File: src/rtl/hazard_seq_ctrl.sv
// Pipeline hazard sequencer: load-use stalls, branch flushes and data-memory waits
// with timeout recovery, plus saturating stall/flush event counters.
module hazard_seq_ctrl #(
  parameter int TIMEOUT = 64,
  parameter int CNT_W   = 16
) (
  input  logic             clk,
  input  logic             rst_n,
  input  logic [4:0]       IF_ID_RegRs1,
  input  logic [4:0]       IF_ID_RegRs2,
  input  logic             IF_ID_UseRs2,
  input  logic             ID_EX_MemR,
  input  logic [4:0]       ID_EX_RegRd,
  input  logic             branch_taken,
  input  logic             dmem_req,
  input  logic             dmem_ready,
  output logic             PC_Write,
  output logic             IF_ID_Write,
  output logic             ID_EX_Write,
  output logic             EX_MEM_Write,
  output logic             IF_ID_Flush,
  output logic             ID_EX_Flush,
  output logic             MEM_WB_Bubble,
  output logic             stall,
  output logic             mem_err,
  output logic [CNT_W-1:0] stall_cnt,
  output logic [CNT_W-1:0] flush_cnt,
  output logic [1:0]       state_dbg
);

  typedef enum logic [1:0] {
    RUN         = 2'd0,
    MEM_WAIT    = 2'd1,
    ERR_RECOVER = 2'd2
  } state_t;

  localparam int WAIT_W = (TIMEOUT > 1) ? $clog2(TIMEOUT) : 1;
  localparam logic [WAIT_W-1:0] WAIT_LAST = WAIT_W'(TIMEOUT - 1);

  state_t            state_q;
  state_t            state_d;
  logic [WAIT_W-1:0] wait_cnt;
  logic              load_use;
  logic              mem_busy;
  logic              lu_stall;
  logic              timeout_hit;

  // Memory handshake: an access is outstanding while dmem_req is high and
  // dmem_ready is low; it completes in the cycle dmem_ready is seen high.
  assign load_use = ID_EX_MemR && (ID_EX_RegRd != 5'd0) &&
                    ((ID_EX_RegRd == IF_ID_RegRs1) ||
                     (IF_ID_UseRs2 && (ID_EX_RegRd == IF_ID_RegRs2)));
  assign mem_busy = dmem_req && !dmem_ready;
  assign state_dbg = state_q;

  always_comb begin
    state_d       = state_q;
    PC_Write      = 1'b1;
    IF_ID_Write   = 1'b1;
    ID_EX_Write   = 1'b1;
    EX_MEM_Write  = 1'b1;
    IF_ID_Flush   = 1'b0;
    ID_EX_Flush   = 1'b0;
    MEM_WB_Bubble = 1'b0;
    lu_stall      = 1'b0;
    timeout_hit   = 1'b0;
    // Held in reset, the pipeline sees the plain RUN/no-event controls.
    if (rst_n) begin
      case (state_q)
        RUN: begin
          if (mem_busy) begin
            PC_Write      = 1'b0;
            IF_ID_Write   = 1'b0;
            ID_EX_Write   = 1'b0;
            EX_MEM_Write  = 1'b0;
            MEM_WB_Bubble = 1'b1;
            state_d       = MEM_WAIT;
          end else if (branch_taken) begin
            IF_ID_Flush = 1'b1;
            ID_EX_Flush = 1'b1;
          end else if (load_use) begin
            PC_Write    = 1'b0;
            IF_ID_Write = 1'b0;
            ID_EX_Flush = 1'b1;
            lu_stall    = 1'b1;
          end
        end
        MEM_WAIT: begin
          if (dmem_ready) begin
            state_d = RUN;
          end else begin
            PC_Write      = 1'b0;
            IF_ID_Write   = 1'b0;
            ID_EX_Write   = 1'b0;
            EX_MEM_Write  = 1'b0;
            MEM_WB_Bubble = 1'b1;
            if (wait_cnt == WAIT_LAST) begin
              state_d     = ERR_RECOVER;
              timeout_hit = 1'b1;
            end
          end
        end
        ERR_RECOVER: begin
          // Flush the front end and bubble MEM/WB so the aborted access never retires.
          IF_ID_Flush   = 1'b1;
          ID_EX_Flush   = 1'b1;
          MEM_WB_Bubble = 1'b1;
          state_d       = RUN;
        end
        default: state_d = RUN;
      endcase
    end
  end

  always_ff @(posedge clk or negedge rst_n) begin
    if (!rst_n) begin
      state_q  <= RUN;
      stall    <= 1'b0;
      mem_err  <= 1'b0;
      wait_cnt <= '0;
    end else begin
      state_q  <= state_d;
      stall    <= lu_stall;
      mem_err  <= mem_err | timeout_hit;
      wait_cnt <= (state_q == MEM_WAIT) ? wait_cnt + WAIT_W'(1) : '0;
    end
  end

  always_ff @(posedge clk or negedge rst_n) begin
    if (!rst_n) begin
      stall_cnt <= '0;
      flush_cnt <= '0;
    end else begin
      if (!PC_Write && (stall_cnt != {CNT_W{1'b1}}))
        stall_cnt <= stall_cnt + CNT_W'(1);
      if (IF_ID_Flush && (flush_cnt != {CNT_W{1'b1}}))
        flush_cnt <= flush_cnt + CNT_W'(1);
    end
  end

endmodule
File: config.mk
export PLATFORM = asap7
export DESIGN_NAME = hazard_seq_ctrl
export DESIGN_NICKNAME = d
export VERILOG_FILES = /design/src/rtl/hazard_seq_ctrl.sv
export SDC_FILE = /design/constraint.sdc
export NUM_CORES = 1
export LEC_CHECK = 0
export BUFFER_PORTS_ARGS = -buffer_cell BUFx2_ASAP7_75t_R
export CORE_MARGIN = 1.5
export CORE_UTILIZATION = 29
export CORNER = TC
export DETAILED_ROUTE_END_ITERATION = 8
export GPL_TIMING_DRIVEN = 0
export PLACE_DENSITY = 0.54
export RECOVER_POWER = 100
export SETUP_SLACK_MARGIN = 20.0
export SYNTH_ARGS = -nofsm -noshare
export SYNTH_HDL_FRONTEND = slang
export SYNTH_SLANG_ARGS = --single-unit
File: constraint.sdc
# times in ps, capacitances in fF
create_clock -name clk -period 682 [get_ports clk]
set_input_delay 102.3 -clock clk [delete_from_list [all_inputs] [get_ports clk]]
set_output_delay 102.3 -clock clk [all_outputs]
set_load 5 [all_outputs]
# == Word level (Yosys, flattened, before mapping) ==
# Cells that the tools add are included.
# totals
word_cells,66
input_bits,22
regBits,42
output_inout_bits,43
# classes
n_reduce_logical,12
add_sub_neg,3
mux,35
eq_ne,9
bitwise,1
# op_table
cell,count
$add A16 B1 Y16 const B,2
$ne A16 B16 Y1 const B,2
$mux W1,25
$eq A5 B5 Y1,2
$pmux W1 S2,4
$add A6 B1 Y6 const B,1
$eq A6 B6 Y1 const B,1
$logic_and A1 B1 Y1,6
$mux W2,3
$mux W6,1
$reduce_bool A5 Y1,1
$pmux W2 S2,1
$ne A3 B3 Y1 const B,1
$pmux W1 S3,1
$reduce_and A3 Y1,1
$eq A2 B1 Y1 const B,1
$eq A2 B2 Y1 const B,1
$logic_not A1 Y1,2
$logic_not A2 Y1,1
$ne A2 B2 Y1 const B,1
$logic_or A1 B1 Y1,1
$or A1 B1 Y1,1

# == Logic depth before layout (Yosys ltp) ==
# Gate-level depths: netlist (run 1).
# logic_depth
word_depth,11
mapped_depth,7
mapped_depth_nobuf,6

# == Least setup slack after synthesis (run 1) ==
# OpenSTA, ideal clock, no wires.
# synth_path
path_type,in2out
start,input IF_ID_RegRs2[2]
end,output PC_Write
t_required_ps,579.7
arrival_time_ps,298.5
path_stages,6
n_path_buf,2
slack_ps,281.2
cell_sequence,XNOR2x2 -> OA211x2 -> AO32x1 -> AOI21x1 -> BUFx4f -> BUFx2
# synth_via
elab_chain_len,9
# synth_lines
item,line_no,text
"start, declared",10,"input logic [4:0] IF_ID_RegRs2,"
$eq A5 B5 Y1,52,(IF_ID_UseRs2 && (ID_EX_RegRd == IF_ID_RegRs2)));
$logic_and A1 B1 Y1,52,
$logic_or A1 B1 Y1,51,((ID_EX_RegRd == IF_ID_RegRs1) ||
$logic_and A1 B1 Y1,50,assign load_use = ID_EX_MemR && (ID_EX_RegRd != 5'd0) &&
$mux W1 (3 in series),--,
$pmux W1 S2,--,
$mux W1,--,
"end, declared",17,"output logic PC_Write,"
# Every way passes these cells.

# == Worst setup path in the final report (run 1) ==
# layout_path
start,input rst_n
end,output PC_Write
# layout_via
elab_chain_len,1
# layout_lines
item,line_no,text
"start, declared",8,"input logic rst_n,"
$mux W1,68,if (rst_n) begin
# Every way passes these cells.

==> out/metrics.yaml, run 1 <==
required_ps: 580
finalHoldViolCount: 0
clkPwrFrac_pct: 25.9
power.density_mw_per_mm2: 4370
irDropWorstVdd_uv: 1770
gp_congestion: 0.529
final-max-slew-violation-count: 0
cts_tree: "built"
post-place-ws_ps: 172
syn_area_per_cell_um2: 0.150
clock_latency_ps: 56
grt_pass1_wl_mm: 1.13
period_share_pct: 77.8
p_leak_nw: 32.2
maxCapViolCount: 0
num_antenna_cells: 0
synth_top_area_cell: "DFFASRHQNx1"
cts_max_level: 2
hold_path.class: "reg2reg"
ys_ff_latch: 42
clock-skew-final_ps: 3.01
switching_power_uw: 70.4
fmax_ghz: 1.88
critPathArrivalTime_ps: 428
crit_fanout: 49
synth_cells: 226
cellInternalPower_uw: 119
p_total_uw: 190
finalSetupViolations: 0
hold_ws_ps: 54.8
combPwrFrac_pct: 35.1
drc: 0
area_growth_pct: 28.3
synth_top_area_share_pct: 47.0
period_minus_slack_ps: 531
wirelength_um: 689
wl_per_cell_um: 1.65
io_pins: 65
core_area_um2: 113
critPathKind: "in2out"
overflow: 0
p_sw_share_pct: 37.1
dp_cells: 409
worstSetupStartpointType: "input port"
die-area_um2: 191
clockBufferDepth: 2
setup_tns_ps: 0
slew_headroom_pct: 27.5
avgViaCountPerCell: 5.70
cts_root_buf: "BUFx4"
synth_warnings: 1
die_height_um: 13.8
port_buffers: 64
die_x_um: 13.8
synth_area_leaders: "DFFASRHQNx1 (47%), XNOR2x2 (13%), INVx1 (5.6%), OR3x1 (4.4%), OR5x1 (3.4%)"
clk_pin_slew_ps: 24
fin_area_um2: 43.4
dp_hpwl_um: 542
post_cts_resized: 0
crit_path_end_kind: "output pin"
synth_cell_types: 29
stdcell_count: 417
rsz0062_at_grt: "no"
postCtsSetupBuffers: 0
ys_seq_area_share_pct: 47.0
outcome: "finished clean"
nets: 360
syn_area_um2: 33.9
grt_max_degree: 50
worst_pin_slew_ps: 232
power_frac_seq_pct: 39.0
final_util_pct: 38.4
place_area_um2: 42.6
ant_nets: 0
vias: 2378
fp-row-count: 39
grt_pass1_vias: 2379
cts.sinks: 42
initialDrtViolationCount: 52
initial_core_util_pct: 29.9
ctsHoldBuffers: 0
cts_made_buffers: 5
worst_slack_ps: 151
drt-pass1-iter-count: 2
grt_use_total_pct: 4.41
drive_gt1_share_pct: 38.9
-- path summary, 6_finish.rpt --
check,start,to,slack [ps],depth (start not counted)
setup / recovery,rst_n,PC_Write,151,7
hold / removal,mem_err,mem_err,55,1
setup reg to reg,stall_cnt[0],stall_cnt[3],347,6
hold reg to reg,mem_err,mem_err,55,1
max in group asynchronous,rst_n,wait_cnt[5],546,1
min in group asynchronous,rst_n,stall_cnt[13],77,1
-- critical path, stage by stage --
cell and delay, ps:
BUFx2 87, AND4x1 61, OA211x2 30, AOI21x1 23, BUFx2 44, BUFx2 27
BUFx2 26
-- synthesized netlist by cell type (all sizes together) --
library cell and instances:
OR4 10, OR3 17, AO21 5, XNOR2 32, DFFASRHQN 42, NOR2 3, AOI21 3, XOR2 2
OR5 10, INV 43, OA211 3, TIEHI 1, OA21 1, AND2 9, AO32 2, NAND2 6
AND3 10, OAI21 7, AO221 1, OR2 8, NOR3 2, AND4 2, BUF 7
-- sequential cells by signal, summed over array words and instances (netlist names) --
| signal | flops |
|---|---|
| stall_cnt | 16 |
| wait_cnt | 6 |
| mem_err | 1 |
| flush_cnt | 16 |
| state_dbg | 2 |
| stall | 1 |
-- power by group through the flow --
stage | clock network, mW | registers, mW | logic [mW]
finish | 0.0492 | 0.0740 | 0.0667
global placement | 0 | 0.0757 | 0.0671
global route | 0.0524 | 0.0748 | 0.0700
detailed placement | 0 | 0.0757 | 0.0675
CTS | 0.0507 | 0.0742 | 0.0676
floorplan | 0 | 0.0744 | 0.0498
-- routing by layer --
metal,track usage [%],up-vias,wire length (um)
M7,0,-,0
M3,8.22,115,318
M2,9.64,1309,276
M6,0,0,0
M4,2.14,39,58
M1,-,915,-
M5,1.76,0,35
-- kinds of logic after synthesis --
group / synth area share, %
compound gates: 7.19
xor+xnor: 16.3
buf+inv: 7.45
flops: 47.0
other cells: 0.129
simple gates: 22.0
-- cell usage in the layout (no fill, tap or decap), drive strengths merged --
cell type  synthesis  routed
BUF                7      79
INV               43      43
DFFASRHQN         42      42
TIEHI              1      42
XNOR2             32      32
OR3               17      17
AND3              10      10
OR5               10      10
OR4               10      10
AND2               9       9
OR2                8       8
OAI21              7       7
NAND2              6       6
AO21               5       5
OA211              3       3
AOI21              3       3
NOR2               3       3
XOR2               2       2
AND4               2       2
AO32               2       2
NOR3               2       2
AO221              1       1
OA21               1       1
-- final cells by class --
class	instances	area, um^2
Inverter	43	1.88
Buffer	7	0.525
Tie cell	42	1.84
Clock buffer	8	0.962
Fill cell	604	69.7
Timing Repair Buffer	64	4.67
Sequential cell	42	15.9
Multi-Input combinational cell	133	15.4
Tap cell	78	2.27
Power figures use the tool's default switching activity.
==> run 2: changes to the inputs <==
Clock period 682 ps to 499 ps, I/O delays scaled along.
==> run 2 against run 1 <==
Die area is the same. Total power grew 37%. Final area grew 0.10%. Count of clock-buffer cells in the layout is the same. Largest power group unchanged.
==> out/metrics.yaml, run 2 (synthesis gave the netlist of run 1 again) <==
outcome: "finished clean"
die_height_um: 13.8
wirelength_um: 690
cts.sinks: 42
crit_fanout: 49
post_cts_resized: 0
finalHoldViolCount: 0
stdcell_count: 417
cellInternalPower_uw: 163
multi_input_area_um2: 15.4
critPathArrivalTime_ps: 389
power_frac_seq_pct: 38.9
ant_nets: 0
crit_path_top_delay_cell: "BUFx2"
port_buffers: 64
drt-pass1-iter-count: 2
area_growth_pct: 28.4
period_minus_slack_ps: 464
cts_root_buf: "BUFx4"
drc: 0
r2r-end: "stall_cnt[3]"
cts_max_level: 2
seq_area_um2: 15.9
io_pins: 65
fill_cells: 604
clkPwrFrac_pct: 25.9
hp-start: "branch_taken"
required_ps: 424
post-place-ws_ps: 43.4
cts_tree: "built"
setup_tns_ps: 0
finalSetupViolations: 0
hold_path.class: "in2reg"
grt_pass1_vias: 2379
clk_pin_slew_ps: 24
postCtsSetupBuffers: 0
avgViaCountPerCell: 5.72
num_antenna_cells: 0
switching_power_uw: 96.4
fp-row-count: 39
die_x_um: 13.8
cts_made_buffers: 5
crit_path_end_kind: "output pin"
maxCapViolCount: 0
cp-startpoint: "rst_n"
rrSetupSlack_ps: 164
gp_congestion: 0.529
combPwrFrac_pct: 35.2
fmax_ghz: 2.15
slew_headroom_pct: 27.5
reg.largest.list: "flush_cnt: 16 flops, stall_cnt: 16 flops, wait_cnt: 6 flops"
clock-skew-final_ps: 3.01
p_total_uw: 260
min_path_cells: 3
clock_latency_ps: 56
p_leak_nw: 32.3
worst_pin_slew_ps: 232
p_sw_share_pct: 37.1
ff2ff_path_depth: 6
hold_end: "stall"
final_cell_mix: "BUFx2 (70), INVx1 (43), DFFASRHQNx1 (42), TIEHIx1 (42), XNOR2x2 (28)"
crit-reg2reg-launch: "stall_cnt[0]"
clockBufferDepth: 2
dp_hpwl_um: 542
rsz0062_at_grt: "no"
worstSetupStartpointType: "input port"
die-area_um2: 191
initial_core_util_pct: 29.9
core_area_um2: 113
grt_pass1_wl_mm: 1.13
drive_gt1_share_pct: 38.9
final-max-slew-violation-count: 0
power.density_mw_per_mm2: 5970
initialDrtViolationCount: 54
final_common_cell: "BUFx2"
ctsHoldBuffers: 0
irDropWorstVdd_uv: 2420
cpMostUsedCell: "BUFx2"
worst_slack_ps: 34.7
grt_max_degree: 50
overflow: 0
period_share_pct: 93.0
grt_use_total_pct: 4.41
critPathKind: "in2out"
path_cells: "BUFx2 -> AND4x1 -> OA211x2 -> AOI21x1 -> BUFx4f -> BUFx2 -> BUFx2"
wl_per_cell_um: 1.65
dp_cells: 409
cpPeakStageDelay_ps: 87
vias: 2384
nets: 360
[run 2: how the worst max path moves through the flow]
stage	to	slack (ps)	depth (start not counted)
after global placement	PC_Write	42	7
after global routing	PC_Write	22	7
final	PC_Write	35	7
after floorplan	PC_Write	153	6
after detailed placement	PC_Write	43	7
after CTS	PC_Write	43	7
[run 2: per-stage QoR]
| stage | util (%) | instance area [um^2] | hold slack, ps |
|---|---|---|---|
| 2_1_floorplan | - | 35.7 | 53.7 |
| 5_1_grt | 38.4 | 43.5 | 42.3 |
| 3_5_place_dp | 37.6 | 42.6 | 56.3 |
| 3_3_place_gp | 37.6 | 42.6 | 55.6 |
| 6_report | 38.4 | 43.5 | 43.2 |
| 4_1_cts | 38.5 | 43.6 | 42.5 |
[run 2: final cells by class]
type / instances / share of cell area [%]
plain buffers: 7 / 1.31
inverters: 43 / 4.32
multi-input cells: 133 / 35.4
repair buffers: 64 / 10.7
well taps: 78 / 5.23
tie cells: 42 / 4.22
clock buffers: 8 / 2.21
flip-flops and latches: 42 / 36.6
[run 2: worst max-delay path, delay by kind of cell]
family	cells	cell delay, ps
buffers and inverters	4	171
and+or+nand+nor	1	61
AOI/OAI and AO/OA	2	54
[run 2: power by group through the flow]
stage / logic, mW / clock network, mW / registers (mW)
finish: 0.0913 / 0.0673 / 0.101
global route: 0.0959 / 0.0716 / 0.102
CTS: 0.0924 / 0.0693 / 0.101
detailed placement: 0.0922 / 0 / 0.103
global placement: 0.0916 / 0 / 0.103
floorplan: 0.0680 / 0 / 0.102
[run 2: metal layers]
metal | vias up | routed length, um | GRT usage [%]
M1 | 915 | - | -
M2 | 1319 | 278 | 9.64
M3 | 111 | 318 | 8.22
M4 | 39 | 57 | 2.14
M5 | 0 | 35 | 1.76
M6 | 0 | 0 | 0
M7 | - | 0 | 0
==> run 3: changes to the inputs <==
Settings changed: GPL_ROUTABILITY_DRIVEN set to 0, RECOVER_POWER 100 to 25.
==> run 3 against run 2 <==
Sequential share of layout area fell by 0.061 points. Combinational power about the same. Clock skew hardly changed. Clock power is essentially flat. Critical endpoint unchanged. Largest cell class unchanged.
==> out/metrics.yaml, run 3 (synthesis gave the netlist of run 1 again) <==
final_common_cell: "BUFx2"
power.density_mw_per_mm2: 5960
cts_tree: "built"
ff2ff_path_depth: 6
finalSetupViolations: 0
crit_path_top_delay_cell: "BUFx2"
final_cell_mix: "BUFx2 (69), INVx1 (43), DFFASRHQNx1 (42), TIEHIx1 (42), XNOR2x2 (28)"
rsz0062_at_grt: "no"
wirelength_um: 691
die_x_um: 13.8
fill_cells: 604
wl_per_cell_um: 1.66
overflow: 0
grt_max_degree: 50
wl_m4_um: 57
cts.sinks: 42
core_area_um2: 113
path_cells: "BUFx2 -> AND4x1 -> OA211x2 -> AOI21x1 -> BUFx4f -> BUFx2 -> BUFx2"
dp_hpwl_um: 542
fp-row-count: 39
hold_path.class: "in2reg"
min_path_cells: 3
drive_gt1_share_pct: 38.9
postCtsSetupBuffers: 0
p_total_uw: 260
post_cts_resized: 0
setup_tns_ps: 0
cts_root_buf: "BUFx4"
drc: 0
grt_pass1_vias: 2379
grt_pass1_wl_mm: 1.13
p_leak_nw: 32.6
period_share_pct: 92.9
final-max-slew-violation-count: 0
r2r-end: "stall_cnt[3]"
ctsHoldBuffers: 0
num_antenna_cells: 0
die-area_um2: 191
nets: 360
dr_wl_m3_um: 318
period_minus_slack_ps: 464
outcome: "finished clean"
clock-skew-final_ps: 2.98
drt-pass1-iter-count: 2
clk_pin_slew_ps: 24
die_height_um: 13.8
crit_fanout: 49
hp-start: "branch_taken"
cpPeakStageDelay_ps: 87
slew_headroom_pct: 27.5
crit-reg2reg-launch: "stall_cnt[0]"
maxCapViolCount: 0
avgViaCountPerCell: 5.74
finalHoldViolCount: 0
crit_path_end_kind: "output pin"
clock_latency_ps: 56
initial_core_util_pct: 29.9
highest_layer: "M5"
reg.largest.list: "flush_cnt: 16 flops, stall_cnt: 16 flops, wait_cnt: 6 flops"
worst_pin_slew_ps: 232
irDropWorstVdd_uv: 2420
critPathArrivalTime_ps: 389
required_ps: 424
fmax_ghz: 2.16
wl_m2_um: 278
ant_nets: 0
hold_end: "stall"
area_growth_pct: 28.6
cts_made_buffers: 5
critPathKind: "in2out"
rrSetupSlack_ps: 164
initialDrtViolationCount: 54
clockBufferDepth: 2
worstSetupStartpointType: "input port"
cpMostUsedCell: "BUFx2"
io_pins: 65
path_delay_family: "buffers and inverters"
grt_use_total_pct: 4.41
vias: 2393
port_buffers: 64
cts_max_level: 2
crit_buf_inv: 4
==> run 3: cell count changes in the layout (fill, tap and decap cells not counted) <==
cell,previous run,this run
BUFx2,70,69
BUFx6f,0,1
==> run 3: area by class of cell <==
type | instances | area [um^2] | share of cell area [%]
clock buffer | 8 | 0.962 | 2.21
timing repair buffer | 64 | 4.67 | 10.7
tap | 78 | 2.27 | 5.22
inverter | 43 | 1.88 | 4.32
multi-input combinational | 133 | 15.4 | 35.3
tie | 42 | 1.84 | 4.22
buffer | 7 | 0.642 | 1.47
sequential | 42 | 15.9 | 36.5
==> run 3: report_power, final <==
group | internal [mW] | switching [mW] | total, mW
clock | 0.0352 | 0.0322 | 0.0674
combinational | 0.0398 | 0.0514 | 0.0913
sequential | 0.0884 | 0.0128 | 0.101
total | 0.163 | 0.0964 | 0.260
==> run 3: how the worst max path moves through the flow <==
stage,from,endpoint,cells past startpoint
6_report,rst_n,PC_Write,7
5_1_grt,rst_n,PC_Write,7
4_1_cts,rst_n,PC_Write,7
3_5_place_dp,rst_n,PC_Write,7
3_3_place_gp,rst_n,PC_Write,7
2_1_floorplan,IF_ID_RegRs2[2],PC_Write,6
==> run 3: worst min-delay path, stage by stage <==
cell	delay, ps
BUFx2	13
INVx1	11
AND3x1	17
==> run 3: layer usage <==
metal | track usage, % | up-vias
M7 | 0 | -
M6 | 0 | 0
M5 | 1.76 | 0
M4 | 2.14 | 39
M3 | 8.22 | 113
M2 | 9.64 | 1326
M1 | - | 915
==> run 3: through the flow <==
stage	utilization (%)	setup slack, ps	instance area, um^2	hold WS (ps)	cells
floorplan	-	153	35.7	53.7	267
global placement	37.6	41.5	42.6	55.6	409
finish	38.5	35.3	43.6	43.2	417
CTS	38.5	42.9	43.6	42.5	417
global route	38.5	21.9	43.6	42.3	417
detailed placement	37.6	43.4	42.6	56.3	409
